===== src/rtl/approx_mac_pkg.sv =====
// Purpose : shared types/constants for the approximate-MAC accumulator slice.
// Latency : n/a (declarations only).
// Backpr. : n/a.
// Contents: state_t (IDLE/ACC/DONE) and PROD_W, the multiplier product width.
package approx_mac_pkg;

    // Product width of the 8x8 approximate multiplier; the wrapper uses it too.
    localparam int PROD_W = 16;

    typedef enum logic [1:0] {
        IDLE = 2'd0,
        ACC  = 2'd1,
        DONE = 2'd2
    } state_t;

endpackage


===== src/rtl/acc_add_sat.sv =====
// Purpose : combinational ACC_W-bit add of a zero-extended product, with carry out.
// Latency : 0 cycles (pure combinational).
// Backpr. : none; the caller qualifies the result with its own accept.
// Ports   : acc_in (running sum), prod_in (product), sum (next sum), carry (carry out of ACC_W).
// Config  : APPROX_MAC_SAT_EN clamps sum to all-ones on carry; otherwise sum wraps.
module acc_add_sat #(
    parameter int PROD_W = approx_mac_pkg::PROD_W,
    parameter int ACC_W  = 24
) (
    input  logic [ACC_W-1:0]  acc_in,
    input  logic [PROD_W-1:0] prod_in,
    output logic [ACC_W-1:0]  sum,
    output logic              carry
);

    logic [ACC_W:0] full_sum;

    // One extra bit captures the carry; the product is zero-extended.
    assign full_sum = {1'b0, acc_in} + {{(ACC_W + 1 - PROD_W){1'b0}}, prod_in};
    assign carry    = full_sum[ACC_W];

`ifdef APPROX_MAC_SAT_EN
    // A saturated accumulator plus any nonzero product carries again, so it
    // stays pinned at max until the caller restarts from zero.
    assign sum = carry ? {ACC_W{1'b1}} : full_sum[ACC_W-1:0];
`else
    assign sum = full_sum[ACC_W-1:0];
`endif

endmodule


===== src/rtl/approx_mac_acc.sv =====
// Purpose : accumulates LEN products (or fewer, up to in_last) into an ACC_W-bit sum.
// Latency : out_valid rises the cycle after the terminal beat is accepted.
// Backpr. : in_ready drops only while a result waits with out_ready low.
// Ports   : clk/rst (async active-high); in_valid/in_ready/in_prod/in_last beat input;
//           out_valid/out_ready result handshake with acc_out, beat_cnt, sticky ovf.
// Config  : APPROX_MAC_SAT_EN (in acc_add_sat) saturates instead of wrapping.
// Note    : ACC_W must be >= PROD_W+1 and LEN >= 1.
module approx_mac_acc #(
    parameter int  PROD_W = approx_mac_pkg::PROD_W,
    parameter int  ACC_W  = 24,
    parameter int  LEN    = 16,
    localparam int CNT_W  = $clog2(LEN + 1)
) (
    input  logic              clk,
    input  logic              rst,
    input  logic              in_valid,
    output logic              in_ready,
    input  logic [PROD_W-1:0] in_prod,
    input  logic              in_last,
    output logic              out_valid,
    input  logic              out_ready,
    output logic [ACC_W-1:0]  acc_out,
    output logic [CNT_W-1:0]  beat_cnt,
    output logic              ovf
);

    import approx_mac_pkg::*;

    state_t             state_q, state_d;
    logic [ACC_W-1:0]   acc_q, acc_d;
    logic [CNT_W-1:0]   cnt_q, cnt_d;
    logic               ovf_q, ovf_d;

    logic               in_acc;
    logic               accept;
    logic               terminal;
    logic [ACC_W-1:0]   add_base;
    logic [ACC_W-1:0]   add_sum;
    logic               add_carry;
    logic [CNT_W-1:0]   cnt_inc;

    // Ready while no result is pending, or when the pending result is being
    // taken this very cycle, so back-to-back accumulations lose no cycle.
    assign in_ready = (state_q != DONE) || out_ready;
    assign accept   = in_valid && in_ready;
    assign in_acc   = (state_q == ACC);

    // Outside ACC every accepted beat starts a fresh sum: adding to zero
    // makes the same adder serve both the first beat and later ones.
    assign add_base = in_acc ? acc_q : '0;
    assign cnt_inc  = (in_acc ? cnt_q : '0) + CNT_W'(1);
    // in_last and reaching LEN on the same beat collapse into one termination.
    assign terminal = in_last || (cnt_inc == CNT_W'(LEN));

    acc_add_sat #(
        .PROD_W (PROD_W),
        .ACC_W  (ACC_W)
    ) u_add (
        .acc_in  (add_base),
        .prod_in (in_prod),
        .sum     (add_sum),
        .carry   (add_carry)
    );

    always_comb begin
        state_d = state_q;
        acc_d   = acc_q;
        cnt_d   = cnt_q;
        ovf_d   = ovf_q;

        if (accept) begin
            acc_d = add_sum;
            cnt_d = cnt_inc;
            ovf_d = (in_acc && ovf_q) || add_carry;
        end

        case (state_q)
            IDLE, ACC: begin
                if (accept) begin
                    state_d = terminal ? DONE : ACC;
                end
            end
            DONE: begin
                // accept in DONE implies out_ready: result handed off and a
                // new accumulation begins in the same cycle.
                if (accept) begin
                    state_d = terminal ? DONE : ACC;
                end else if (out_ready) begin
                    state_d = IDLE;
                end
            end
            default: state_d = IDLE;
        endcase
    end

    always_ff @(posedge clk or posedge rst) begin
        if (rst) begin
            state_q <= IDLE;
            acc_q   <= '0;
            cnt_q   <= '0;
            ovf_q   <= 1'b0;
        end else begin
            state_q <= state_d;
            acc_q   <= acc_d;
            cnt_q   <= cnt_d;
            ovf_q   <= ovf_d;
        end
    end

    assign out_valid = (state_q == DONE);
    assign acc_out   = acc_q;
    assign beat_cnt  = cnt_q;
    assign ovf       = ovf_q;

endmodule


===== config.mk =====
export PLATFORM = ihp-sg13g2
export DESIGN_NAME = approx_mac_acc
export DESIGN_NICKNAME = d
export VERILOG_FILES = /design/src/rtl/approx_mac_pkg.sv /design/src/rtl/acc_add_sat.sv /design/src/rtl/approx_mac_acc.sv
export SDC_FILE = /design/constraint.sdc
export NUM_CORES = 1
export LEC_CHECK = 0
export BUFFER_PORTS_ARGS = -buffer_cell sg13g2_buf_2
export CAP_MARGIN = 20
export CELL_PAD_IN_SITES_DETAIL_PLACEMENT = 0
export CELL_PAD_IN_SITES_GLOBAL_PLACEMENT = 2
export CORE_ASPECT_RATIO = 0.5
export CORE_UTILIZATION = 29
export DETAILED_ROUTE_END_ITERATION = 16
export GPL_TIMING_DRIVEN = 0
export MAX_ROUTING_LAYER = Metal4
export PLACE_DENSITY = 0.72
export SLEW_MARGIN = 20
export SYNTH_ARGS = -nofsm -noshare
export SYNTH_HDL_FRONTEND = slang
export SYNTH_SLANG_ARGS = --single-unit

===== constraint.sdc =====
create_clock -name clk -period 2.4 [get_ports clk]
set_input_delay 0.24 -clock clk [delete_from_list [all_inputs] [get_ports clk]]
set_output_delay 0.24 -clock clk [all_outputs]
set_load 0.005 [all_outputs]

# Yosys cells after proc, flatten, opt, wreduce, memory -nomap -nowiden

Index checks and enable logic that the tools add are counted.

Mux-type cells: 7
Divide/modulo/power cells: 0
Bitwise logic cells: 0
Add/subtract/negate cells: 2
Multiply operators: 0
Eq/ne operators: 6
Reduce and logical (&&, ||, !) cells: 8
Shifts and indexed selects: 0
Magnitude comparators: 0

Operator list:

| kind                                                                  | number |
|---|---|
| 24-bit by 16-bit adder with 25-bit output                             | 1 |
| 24-bit 2-to-1 mux                                                     | 1 |
| 2-bit 2-to-1 mux                                                      | 4 |
| 5-bit by 1-bit adder with 5-bit output, second input constant         | 1 |
| 5-bit equality test, second input constant                            | 1 |
| 5-bit 2-to-1 mux                                                      | 1 |
| 2-bit != test, second input constant                                  | 2 |
| 2-bit case mux with 2 select lines                                    | 1 |
| 1-bit logical OR                                                      | 3 |
| 3-bit by 1-bit != test with 1-bit output, second input constant       | 1 |
| 2-bit by 1-bit equality test with 1-bit output, second input constant | 1 |
| 2-bit equality test, second input constant                            | 1 |
| 1-bit logical AND                                                     | 2 |
| 2-bit zero test                                                       | 1 |
| 2-bit AND reduction                                                   | 1 |
| 2-bit OR reduction                                                    | 1 |

Memories kept: 0
Memory bits (read-only): 0
Register bits: 32
Word-level logic and storage cells: 27
Memory bits (writable): 0
Latch bits: 0
Input bits: 21
Output and inout bits: 32

# Longest topological paths before layout

Gate-level depths: netlist of run 1.

Depth in word-level cells: 8
Gate-level depth with buffers: 16
Gate-level depth less buffers: 12

# Modules after synthesis

A second synthesis of run 1 with hierarchy kept.

Cells, all modules: 293
Area total of the unflattened synthesis: 4457.9 um^2

Modules (own cells, without submodules):

| module         | cells an instance | times used | sequential area each (um^2) | area an instance (um^2) |
|---|---|---|---|---|
| approx_mac_acc | 126               | 1          | 1567.6                      | 2734.3 |
| acc_add_sat    | 167               | 1          | 0.0                         | 1723.6 |

# Least setup slack after synthesis of run 1

OpenSTA, ideal clock, no wires.

Kind: flip-flop to flip-flop
Start point: register state_q[1]
End point: register acc_q[19] (netlist: acc_out[19])
Setup time: 0.119 ns
Setup slack: 0.399 ns
Required time: 2.281 ns
Stages on the path, launching flop included: 17
Period minus slack after synthesis: 2.001 ns
Path buffers: 4
Data arrival time: 1.882 ns
Cell sequence: dfrbpq_1 > buf_8 > nand2b_2 > buf_8 > or3_1 > a221oi_1 > nor2_2 > a22oi_1 > o21ai_1 > nand3_1 > buf_4 > nand4_1 > a21o_1 > buf_2 > o21ai_1 > nand2_1 > a21o_1

Cells in the longest elaborated chain, start to end: 3
Elaborated cells between the ends (all ways): 6
Those cells by class: add/sub: 1; eq/ne: 2; mux: 1; reduce/logical: 2

Ends and longest elaborated chain:

| what                                                                            | RTL line                                   | source |
|---|---|---|
| start, declared                                                                 | approx_mac_acc.sv:29                       | `state_t state_q, state_d;` |
| start signal, assigned                                                          | approx_mac_acc.sv:103                      | `state_q <= state_d;` |
| 2-bit by 1-bit equality test with 1-bit output or 2-bit != test (tied branches) | approx_mac_acc.sv:46, approx_mac_acc.sv:44 |  |
| 24-bit 2-to-1 mux or 1-bit logical OR (tied branches)                           | approx_mac_acc.sv:50, approx_mac_acc.sv:44 |  |
| 24-bit by 16-bit adder with 25-bit output or 1-bit logical AND (tied branches)  | acc_add_sat.sv:19, approx_mac_acc.sv:45    |  |
| end signal, assigned                                                            | approx_mac_acc.sv:99                       | `acc_q <= '0;` |
| end signal, assigned                                                            | approx_mac_acc.sv:104                      | `acc_q <= acc_d;` |
| end, declared                                                                   | approx_mac_acc.sv:30                       | `logic [ACC_W-1:0] acc_q, acc_d;` |

Several ways; a longest one is shown, not always the timed one.
A chain may end at the register's enable or synchronous reset.

# Worst setup path in the final report of run 1

Start point: register state_q[0]
End point: register acc_q[14] (netlist: acc_out[14])

Same word-level chain as after synthesis.

==> key figures, run 1 <==
Synth
  • #FFs+latches synth: 32
  • Post-synth top area cell: dfrbpq_1
  • Area contributors post-synth: dfrbpq_1 (30%), o21ai_1 (9.2%), a21oi_1 (6.7%), nor2_1 (5.5%), nand2_1 (5.4%)
  • Post-Syn Area per Cell: 12.36 um^2
  • Post-Synthesis Cells: 416
  • Largest family of logic cells by synthesized area: simple AND/OR/NAND/NOR gates
  • Library cells used by synthesis: 33
  • Yosys warning count: 1
  • Compound-cell area share of the yosys netlist: 0.2596
  • Net Count, Synth: 437
  • Post-synthesis simple-gate area fraction: 0.2989
  • Post-synth top area share: 0.3049
  • Post-synthesis mux area share: 0.01765
  • Xor/xnor share of the synthesized area: 0.02823
  • Post-synthesis cell area: 5142 um^2
  • Sequential fraction of the synthesis area: 0.3049

Setup path
  • Largest stage delay, worst path: 0.21 ns
  • Crit Reg-Reg Endpoint: acc_out[14]
  • Delay-heaviest family, CP: simple AND/OR/NAND/NOR gates
  • Worst r2r src: state_q[0]
  • Crit path cell chain: inv_1 -> nor2_2 -> buf_1 -> buf_2 -> nand4_1 -> o21ai_1 -> nor4_2 -> nor3_1 -> or3_1 -> buf_1 -> nand4_1 -> a221oi_1 -> a22oi_1 -> xnor2_1 -> a221oi_1
  • CP max-delay cell: dfrbpq_1
  • Worst R2R Setup Slack: 0.14 ns
  • CP endpoint kind: flip-flop
  • Buf+Inv Stages, Crit Path: 4
  • Critical path arrival: 2.29 ns
  • Crit Path Class: reg2reg
  • R2r worst-path depth: 15
  • CP required: 2.43 ns
  • Largest fanout on the critical path: 8
  • CP startpoint kind: flip-flop

Run status
  • Outcome: finished clean

Detailed routing
  • Drt pass-1 iters: 4
  • 1st-iter DRT viols: 197
  • DRT antenna net count: 0
  • Post-route DRC: 0
  • Routed len/inst: 28.55 um
  • Final WL: 14,360 um
  • Via density: 6.290
  • Total number of vias: 3,164

GRT
  • Maximum number of pins on one net before global-route repair: 9
  • Metal2 Track Usage GR: 0.1626
  • GR Layer Usage Metal3: 0.1176
  • Total Routing Usage GR: 0.09618
  • GR Util Metal4: 0
  • GR Overflow Total: 0
  • First-pass GRT wire length: 22,170 um
  • GRT Max-Usage Layer: Metal2
  • Initial antenna violation count: 0
  • Vias in the first global route: 3,179

Timing
  • Clock Skew: 0.004273 ns
  • Final Hold Vio Count: 0
  • Crit path time final: 2.260 ns
  • Part of the cycle the worst path needs: 0.9417
  • Worst Tran Pin Value: 0.2840 ns
  • Fmax achieved: 442.5 MHz
  • Setup-failing EPs final: 0
  • Max-slew violation count: 0
  • Final worst slack: 0.1400 ns
  • Max-fanout violation count: 0
  • Slew margin rel.: 0.8867
  • Hold_ws: 0.2518 ns

Place
  • Post-DP HPWL: 11,230 um
  • Routability Congestion: 0.5676
  • Dpl ws: -0.1997 ns
  • I/O Buffers: 41
  • Placed inst area: 5710 um^2

Pwr
  • Cell leakage power: 699.9 nW
  • Maximum VDD drop: 3.538 mV
  • Power Total: 2.079 mW
  • Pwr/cell area: 342.0 nW/um^2

Clocking
  • # clock sinks: 32
  • Register clock-pin slew on the reported worst setup and hold paths: 0.03 ns
  • Clock Latency Late Sink: 0.17 ns
  • Root Buffer: buf_8
  • TritonCTS Buffers: 9
  • Htree depth: 3
  • Post-CTS Hold Fix Bufs: 0
  • CTS Buffer Depth: 2
  • CTS tree: done

Layout
  • Synth-to-layout area growth: 18.21%
  • Fraction of layout cells with a size suffix above 1: 0.1471
  • # diodes: 0
  • Post-route cell area: 6078 um^2
  • Nets: 526
  • Fill cells: 1,180

Die
  • Site Rows: 24
  • Die Wd: 223.3 um
  • Total die area: 28,840 um^2
  • Num ports: 53
  • Initial Utilization: 0.3020
  • Die H: 129.2 um
  • Tapcell count: 0
  • Core area: 17,030 um^2

Hold path
  • Worst Hold Class: in2reg
  • Hold Path Sink: state_q[0]
  • Worst Hold Depth: 3
  • Hold Crit Start: out_ready

Run
  • Number of max-cap violations: 0
## worst reg2reg max path: cells and delay by family (launching register included)
kind / cells / stage delay, ns
xor+xnor: 1 / 0.12
flops: 1 / 0.21
simple gates: 6 / 0.73
buf+inv: 4 / 0.54
compound gates: 4 / 0.50
## registers in the layout, summed over array words and instances (netlist names)
register  cells
acc_out      24
beat_cnt      5
state_q       2
ovf           1
## stage by stage
stage	util	TNS [ns]	instances
global route	0.3570	-0.02066	503
CTS	0.3500	0	496
finish	0.3570	0	503
floorplan	-	0	416
detailed placement	0.3354	-0.9249	484
global placement	0.3238	-0.2384	457
## area by class of cell
type	instances	area, um^2	share of cell area
multi-input combinational	321	3141	0.5167
sequential	32	1568	0.2579
timing repair buffer	79	700.4	0.1152
buffer	39	332.0	0.05463
clock buffer	9	212.3	0.03493
inverter	23	125.2	0.02060
## power by group
group / switching [mW] / internal (mW)
Combinational: 0.426 / 0.296
Sequential: 0.0636 / 0.847
Clock: 0.171 / 0.275
Total: 0.661 / 1.42
## synthesized netlist by cell type
cell type   n
nor2_2      1
inv_1      23
nor4_1      7
nor4_2      1
a21oi_2     3
or2_1       7
a22oi_1    21
or3_1       4
buf_4       2
and3_1      1
dfrbpq_1   32
nand3_1    20
a221oi_1   10
nor2b_1     5
o21ai_1    52
nor3_2      1
mux2_1      5
xnor2_1     5
xor2_1      5
nand2b_1    6
nor2_1     39
nand2b_2    1
nand4_1    11
and2_1     13
buf_2       2
nor3_1     14
a21oi_1    38
nand3b_1    4
a21o_1      8
buf_1      34
nand2_1    38
buf_8       2
and4_1      1
## kinds of logic after synthesis
family,Yosys count
flops,32
mux,5
xor+xnor,10
compound gates,132
buf+inv,63
simple gates,174
## routing by layer
metal   wire (um)  part of all wire
Metal2       7246              0.50
Metal3       7010              0.49
Metal4        105            0.0073
Metal5          0                 0
## what timing repair did
action                     4_1_cts  5_1_grt
resized for setup                2       10
setup buffers                    3        8
pin swaps                        0       13
hold endpoints to repair         0        0
setup endpoints to repair       10        9
## layout by cell type (no fill, tap or decap), drive strengths merged
cell	count
mux2	5
and4	1
or3	4
and3	1
nand2b	7
nand3	20
nand4	11
nand3b	4
a21oi	41
or2	7
xnor2	5
a221oi	10
a22oi	21
o21ai	52
a21o	8
and2	13
nor3	15
nor2	40
buf	127
nor4	8
dfrbpq	32
nand2	38
nor2b	5
xor2	5
inv	23
## how the worst max path moves through the flow
stage | start | to | slack (ns) | cells past startpoint
global placement | in_prod[0] | acc_out[22] | -0.08 | 14
finish | state_q[0] | acc_out[14] | 0.14 | 15
CTS | state_q[1] | acc_out[15] | 0.05 | 16
floorplan | state_q[1] | acc_out[19] | 0.40 | 16
detailed placement | state_q[1] | acc_out[22] | -0.20 | 16
global route | state_q[0] | acc_out[14] | -0.01 | 15
(Power assumes the default switching activity.)
==> run 2: changes to the inputs <==
--- a/config.mk
+++ b/config.mk
@@ -5,6 +5,7 @@
 export SDC_FILE = /design/constraint.sdc
 export NUM_CORES = 1
 export LEC_CHECK = 0
+export ABC_AREA = 1
 export BUFFER_PORTS_ARGS = -buffer_cell sg13g2_buf_2
 export CAP_MARGIN = 20
 export CELL_PAD_IN_SITES_DETAIL_PLACEMENT = 0
@@ -14,7 +15,7 @@
 export DETAILED_ROUTE_END_ITERATION = 16
 export GPL_TIMING_DRIVEN = 0
 export MAX_ROUTING_LAYER = Metal4
-export PLACE_DENSITY = 0.72
+export PLACE_DENSITY = 0.74
 export SLEW_MARGIN = 20
 export SYNTH_ARGS = -nofsm -noshare
 export SYNTH_HDL_FRONTEND = slang
==> key figures, run 2 <==
Run status
  • Outcome: finished clean

Timing
  • RSZ-0062 raised after global routing: no
  • Fmax achieved: 469.1 MHz (+6.0%)
  • Slew margin rel.: 0.8590 (-0.02772)
  • Max-slew violation count: 0 (unchanged)
  • Part of the cycle the worst path needs: 0.8883 (-0.05339)
  • Final setup TNS: 0 ns (unchanged)
  • Max-fanout violation count: 0 (unchanged)
  • Final Hold Vio Count: 0 (unchanged)
  • Setup-failing EPs final: 0 (unchanged)
  • Crit path time final: 2.132 ns (-0.1281 ns)
  • Worst Tran Pin Value: 0.3535 ns (+0.06950 ns)
  • Final worst slack: 0.2681 ns (+0.1281 ns)
  • Clock Skew: 0.003574 ns (-0.0006992 ns)

Synth
  • Post-Synthesis Cells: 288 (-31%)
  • Yosys warning count: 1 (unchanged)
  • Xor/xnor share of the synthesized area: 0.07645 (+0.04821)
  • Post-synth top area share: 0.4128 (+0.1079)
  • Most frequent cells after synthesis: nor2_1 (42), a21oi_1 (35), inv_1 (35), dfrbpq_1 (32), nand2_1 (32)
  • Net Count, Synth: 309 (-29%)
  • Post-Syn Area per Cell: 13.19 um^2 (+6.7%)
  • Largest family of logic cells by synthesized area: simple AND/OR/NAND/NOR gates
  • Main synth FF type: dfrbpq_1
  • Post-synthesis cell area: 3798 um^2 (-26%)
  • Compound-cell area share of the yosys netlist: 0.1137 (-0.1459)
  • #FFs+latches synth: 32 (unchanged)
  • Post-synthesis simple-gate area fraction: 0.3297 (+0.03075)
  • Sequential fraction of the synthesis area: 0.4128 (+0.1079)
  • Post-synthesis mux area share: 0 (-0.01765)
  • Most numerous cell in the Yosys netlist: nor2_1
  • Library cells used by synthesis: 24 (-27%)
  • Post-synth top area cell: dfrbpq_1
  • Area contributors post-synth: dfrbpq_1 (41%), a21oi_1 (8.4%), nor2_1 (8.0%), nand2_1 (6.1%), xnor2_1 (6.1%)

Pwr
  • Cell leakage power: 528.3 nW (-25%)
  • Pwr/cell area: 356.2 nW/um^2 (+4.1%)
  • Maximum VDD drop: 2.230 mV (-37%)
  • Power Total: 1.631 mW (-22%)

Layout
  • Nets: 385 (-27%)
  • # diodes: 0 (unchanged)
  • Fin util: 0.3576 (+0.0005770)
  • Layout Cells excl Fill: 362 (-28%)
  • Fraction of layout cells with a size suffix above 1: 0.2182 (+0.07111)
  • Most frequent cells in the layout: buf_2 (53), nor2_1 (42), a21oi_1 (35), inv_1 (35)
  • Synth-to-layout area growth: 20.54%
  • Commonest non-fill, non-tap cell in the layout: buf_2
  • Max reg flops: 24 (unchanged)

Hold path
  • Worst Hold Depth: 2 (-1)
  • Hold Path Sink: state_q[0]
  • Hold Crit Start: in_valid
  • Worst Hold Class: in2reg

GRT
  • Total Routing Usage GR: 0.07296 (-0.02322)
  • Initial antenna violation count: 0 (unchanged)
  • Maximum number of pins on one net before global-route repair: 9 (unchanged)
  • First-pass GRT wire length: 13,690 um (-38%)
  • Vias in the first global route: 2,180 (-31%)
  • GR Overflow Total: 0 (unchanged)

Die
  • Die H: 115.9 um (-10%)
  • Initial Utilization: 0.2966 (-0.005376)
  • Core area: 12,800 um^2 (-25%)
  • Tapcell count: 0 (unchanged)
  • Site Rows: 21 (-13%)
  • Total die area: 22,820 um^2 (-21%)
  • Die Wd: 196.8 um (-12%)
  • Num ports: 53 (unchanged)

Clocking
  • # clock sinks: 32 (unchanged)
  • Clock Latency Late Sink: 0.17 ns (about the same)
  • Root Buffer: buf_8
  • Post-CTS setup buffers: 0 (-3)
  • Register clock-pin slew on the reported worst setup and hold paths: 0.03 ns (about the same)
  • CTS Buffer Depth: 2 (unchanged)
  • CTS tree: done
  • TritonCTS Buffers: 9 (unchanged)
  • Htree depth: 3 (unchanged)

Setup path
  • Crit Path Class: reg2reg
  • R2r worst-path depth: 23 (+8)
  • Worst R2R Setup Slack: 0.27 ns (+0.13 ns)
  • Crit Reg-Reg Endpoint: ovf
  • CP max-delay cell: dfrbpq_1
  • CP required: 2.45 ns (+0.02 ns)
  • Largest fanout on the critical path: 7 (-1)
  • CP endpoint kind: flip-flop
  • Crit path cell chain: inv_2 -> nor2_2 -> a21oi_1 -> nand2b_1 -> o21ai_1 -> nand2_1 -> nand2_2 -> nand2_2 -> nand2_2 -> nand2_2 -> nand2_2 -> nand2_2 -> nand2_2 -> nand2_2 -> nand2_2 -> nand3_1 -> nand2_1 -> nand3_1 -> nand2_2 -> nand2_2 -> nor2b_2 -> nand3_1 -> nand2_1
  • CP startpoint kind: flip-flop
  • Largest stage delay, worst path: 0.25 ns (+0.04 ns)
  • Critical path arrival: 2.18 ns (-0.11 ns)
  • Worst r2r src: state_q[0]
  • Most used cell along the critical path: nand2_2

Run
  • Number of max-cap violations: 0 (unchanged)

Detailed routing
  • Final WL: 8695 um (-39%)
  • Total number of vias: 2,054 (-35%)
  • Drt pass-1 iters: 4 (unchanged)
  • DRT antenna net count: 0 (unchanged)
  • Via density: 5.674 (-9.8%)
  • 1st-iter DRT viols: 104 (-47%)
  • Routed len/inst: 24.02 um (-16%)
  • Post-route DRC: 0 (unchanged)

Place
  • Inst Count DP: 353 (-27%)
  • Routability Congestion: 0.5666 (-0.18%)
  • Dpl ws: 0.1743 ns (+0.3739 ns)
  • Post-DP HPWL: 6904 um (-39%)
  • I/O Buffers: 52 (+27%)
==> run 2: cell types whose count changed in the layout (fill, tap and decap cells not counted), moves of 7 or more <==
cell      previous run  this run
buf_1               66        19
o21ai_1             52        11
a22oi_1             21         0
and2_1              13         1
inv_1               23        35
nand2_2              0        12
xnor2_1              5        16
a221oi_1            10         1
a21o_1               8         0
nand4_1             11         3
buf_2               46        53
or2_1                7         0
==> run 2: power by group <==
part           internal (mW)  switching, mW
clock network          0.275          0.160
registers              0.827         0.0506
logic                  0.138          0.180
total                   1.24          0.391
==> run 2: final cells by class <==
cell class | instances | area, um^2
clock buffer | 9 | 212.3
buffer | 7 | 50.80
inverter | 37 | 205.0
sequential | 32 | 1568
fill | 878 | 8225
timing repair buffer | 65 | 567.9
multi-input combinational | 212 | 1974
==> run 2: how the worst max path moves through the flow <==
stage                     startpoint     endpoint  slack [ns]  depth (start not counted)
after global placement    state_q[0]          ovf        0.26                         23
final                     state_q[0]          ovf        0.27                         23
after global routing      state_q[0]          ovf       0.005                         23
after detailed placement  state_q[0]          ovf        0.17                         16
after CTS                 state_q[0]          ovf        0.18                         16
after floorplan           state_q[0]  acc_out[18]        0.58                         22
==> run 2: logic make-up after synthesis <==
kind of cell | count (synthesis)
and+or+nand+nor | 145
DFF | 32
xor gates and xnor gates | 20
AOI/OAI and AO/OA | 47
buffers and inverters | 44
==> run 2: metrics by stage <==
| step | cell area (um^2) | hold slack, ns |
|---|---|---|
| floorplan | 3798 | 0.2794 |
| global placement | 4269 | 0.2905 |
| detailed placement | 4364 | 0.2946 |
| CTS | 4576 | 0.2104 |
| global route | 4578 | 0.2118 |
| finish | 4578 | 0.2206 |
==> run 2: worst max-delay path: cells and delay by family (launching register included) <==
family | cells | cell delay (ns)
AND/OR/NAND/NOR | 20 | 1.47
flip-flops | 1 | 0.25
AO/OA/AOI/OAI | 2 | 0.24
buffers and inverters | 1 | 0.05
==> run 2: per-layer routing <==
metal   GRT usage  wire, um  share of wire  vias to the layer above
Metal2     0.1265      4602           0.53                      924
Metal4   0.001369       120          0.014                        0
Metal5          -         0              0                        -
Metal3    0.08683      3971           0.46                       19
Metal1          -         -              -                     1111
==> run 2: what timing repair did <==
item / 4_1_cts / 5_1_grt
endpoints found under the setup margin: 0 / 4
hold buffers: 0 / 0
hold endpoints to repair: 0 / 0
resized for setup: 0 / 1
==> run 3: changes to the inputs <==
--- a/config.mk
+++ b/config.mk
@@ -8,14 +8,13 @@
 export ABC_AREA = 1
 export BUFFER_PORTS_ARGS = -buffer_cell sg13g2_buf_2
 export CAP_MARGIN = 20
-export CELL_PAD_IN_SITES_DETAIL_PLACEMENT = 0
-export CELL_PAD_IN_SITES_GLOBAL_PLACEMENT = 2
+export CELL_PAD_IN_SITES_DETAIL_PLACEMENT = 1
+export CELL_PAD_IN_SITES_GLOBAL_PLACEMENT = 1
 export CORE_ASPECT_RATIO = 0.5
 export CORE_UTILIZATION = 29
 export DETAILED_ROUTE_END_ITERATION = 16
-export GPL_TIMING_DRIVEN = 0
 export MAX_ROUTING_LAYER = Metal4
-export PLACE_DENSITY = 0.74
+export PLACE_DENSITY = 0.62
 export SLEW_MARGIN = 20
 export SYNTH_ARGS = -nofsm -noshare
 export SYNTH_HDL_FRONTEND = slang
==> key figures, run 3 (synthesized netlist as in run 2, its figures left out) <==
Run status
  • Outcome: finished clean

Setup path
  • CP startpoint kind: flip-flop
  • R2r worst-path depth: 22 (-4.3%)
  • Worst r2r src: state_q[0]
  • Worst R2R Setup Slack: 0.28 ns (about the same)
  • Largest fanout on the critical path: 7 (unchanged)
  • CP endpoint kind: flip-flop
  • Most used cell along the critical path: nand2_2
  • Crit Path Class: reg2reg
  • Crit Reg-Reg Endpoint: ovf
  • CP max-delay cell: dfrbpq_1
  • Critical path arrival: 2.18 ns (about the same)
  • CP required: 2.45 ns (about the same)
  • Crit path cell chain: nand2_2 -> nor3_2 -> a21oi_1 -> o21ai_1 -> nand2_1 -> nand2_2 -> nand2_2 -> nand2_2 -> nand2_2 -> nand2_2 -> nand2_2 -> nand2_2 -> nand2_2 -> nand2_2 -> nand3_1 -> nand2_1 -> nand3_1 -> nand2_2 -> nand2_2 -> nor2b_2 -> nand3_1 -> nand2_1
  • Largest stage delay, worst path: 0.24 ns (about the same)

GRT
  • First-pass GRT wire length: 13,640 um (-0.37%)
  • Maximum number of pins on one net before global-route repair: 9 (unchanged)
  • Vias in the first global route: 2,206 (+1.2%)
  • Initial antenna violation count: 0 (unchanged)
  • Total Routing Usage GR: 0.07154 (-0.001421)
  • GR Overflow Total: 0 (unchanged)

Layout
  • Post-route cell area: 4554 um^2 (-0.52%)
  • Synth-to-layout area growth: 19.92%
  • Fraction of layout cells with a size suffix above 1: 0.2173 (-0.0009618)
  • # diodes: 0 (unchanged)
  • Nets: 382 (-0.78%)
  • Most frequent cells in the layout: buf_2 (52), nor2_1 (42), a21oi_1 (35), inv_1 (35)
  • Commonest non-fill, non-tap cell in the layout: buf_2
  • Max reg flops: 24 (unchanged)

Detailed routing
  • Via density: 5.426 (-4.4%)
  • Final WL: 8508 um (-2.2%)
  • Drt pass-1 iters: 4 (unchanged)
  • DRT antenna net count: 0 (unchanged)
  • Routed len/inst: 23.70 um (-1.3%)
  • Total number of vias: 1,948 (-5.2%)
  • Post-route DRC: 0 (unchanged)
  • 1st-iter DRT viols: 100 (-3.8%)

Timing
  • Max-slew violation count: 0 (unchanged)
  • Worst Tran Pin Value: 0.3911 ns (+0.03755 ns)
  • Final worst slack: 0.2753 ns (+0.007209 ns)
  • Max-fanout violation count: 0 (unchanged)
  • Fmax achieved: 470.7 MHz (+0.34%)
  • Crit path time final: 2.125 ns (-0.007209 ns)
  • Final Hold Vio Count: 0 (unchanged)
  • Slew margin rel.: 0.8440 (-0.01498)
  • Clock Skew: 0.004699 ns (+0.001125 ns)
  • Part of the cycle the worst path needs: 0.8853 (-0.003004)
  • Setup-failing EPs final: 0 (unchanged)
  • Final setup TNS: 0 ns (unchanged)
  • RSZ-0062 raised after global routing: no

Die
  • Total die area: 22,820 um^2 (unchanged)
  • Die Wd: 196.8 um (unchanged)
  • Site Rows: 21 (unchanged)
  • Core area: 12,800 um^2 (unchanged)
  • Initial Utilization: 0.2966 (unchanged)
  • Num ports: 53 (unchanged)
  • Die H: 115.9 um (unchanged)
  • Tapcell count: 0 (unchanged)

Pwr
  • Pwr/cell area: 356.7 nW/um^2 (+0.15%)
  • Cell leakage power: 503.4 nW (-4.7%)
  • Maximum VDD drop: 2.498 mV (+12%)

Clocking
  • TritonCTS Buffers: 9 (unchanged)
  • CTS tree: done
  • CTS Buffer Depth: 2 (unchanged)
  • Post-CTS Hold Fix Bufs: 0 (unchanged)
  • Root Buffer: buf_8
  • Htree depth: 3 (unchanged)
  • Post-CTS Resized: 0 (unchanged)
  • Clock Latency Late Sink: 0.17 ns (about the same)
  • Register clock-pin slew on the reported worst setup and hold paths: 0.03 ns (about the same)
  • # clock sinks: 32 (unchanged)

Hold path
  • Hold Path Sink: state_q[0]
  • Hold Crit Start: in_valid
  • Worst Hold Class: in2reg
  • Worst Hold Depth: 2 (unchanged)

Place
  • Placed inst area: 4327 um^2 (-0.83%)
  • Routability Congestion: 0.5715 (+0.86%)
  • Dpl ws: 0.2500 ns (+0.07570 ns)
  • I/O Buffers: 52 (unchanged)
  • Post-DP HPWL: 6913 um (+0.13%)

Run
  • Number of max-cap violations: 0 (unchanged)
-- run 3: cell types whose count changed in the layout (fill, tap and decap cells not counted), sizes merged --
cell  change
buf       -3
-- run 3: final cells by class --
| class | count | area, um^2 |
|---|---|---|
| Clock buffer | 9 | 212.3 |
| Fill cell | 959 | 8248 |
| Inverter | 37 | 205.0 |
| Multi-Input combinational cell | 212 | 1974 |
| Sequential cell | 32 | 1568 |
| Timing Repair Buffer | 69 | 595.1 |
-- run 3: repair_timing --
action,4_1_cts,5_1_grt
endpoints found under the setup margin,0,1
endpoints found under the hold margin,0,0
setup buffers,0,2
-- run 3: worst max-delay path by stage --
stage / from / to / slack, ns / depth (start not counted)
2_1_floorplan: state_q[0] / acc_out[18] / 0.58 / 22
3_3_place_gp: state_q[0] / acc_out[18] / 0.31 / 21
3_5_place_dp: state_q[0] / ovf / 0.25 / 22
4_1_cts: state_q[0] / ovf / 0.26 / 22
5_1_grt: state_q[0] / ovf / 0.03 / 22
6_report: state_q[0] / ovf / 0.28 / 22
-- run 3: stage by stage --
stage               hold slack (ns)  total power, mW    util  instances
floorplan                    0.2794            1.061       -        288
global placement             0.2879            1.195  0.3380        348
detailed placement           0.3050            1.205  0.3380        348
CTS                          0.2279            1.645  0.3546        357
global route                 0.2268            1.715  0.3557        359
finish                       0.2320            1.625  0.3557        359
-- run 3: routing by layer --
| metal | routed length [um] | vias to the layer above | track usage |
|---|---|---|---|
| Metal5 | 0 | - | - |
| Metal4 | 38 | 0 | 0 |
| Metal3 | 3701 | 7 | 0.08172 |
| Metal2 | 4769 | 837 | 0.1298 |
| Metal1 | - | 1104 | - |
-- run 3: where the power goes --
group | internal, mW | switching [mW]
Sequential | 0.827 | 0.0504
Combinational | 0.136 | 0.179
Clock | 0.275 | 0.158
-- run 3: critical path, delay by kind of cell, from the launching register on --
kind	cells	cell delay, ns
flops	1	0.24
compound gates	2	0.27
simple gates	20	1.48
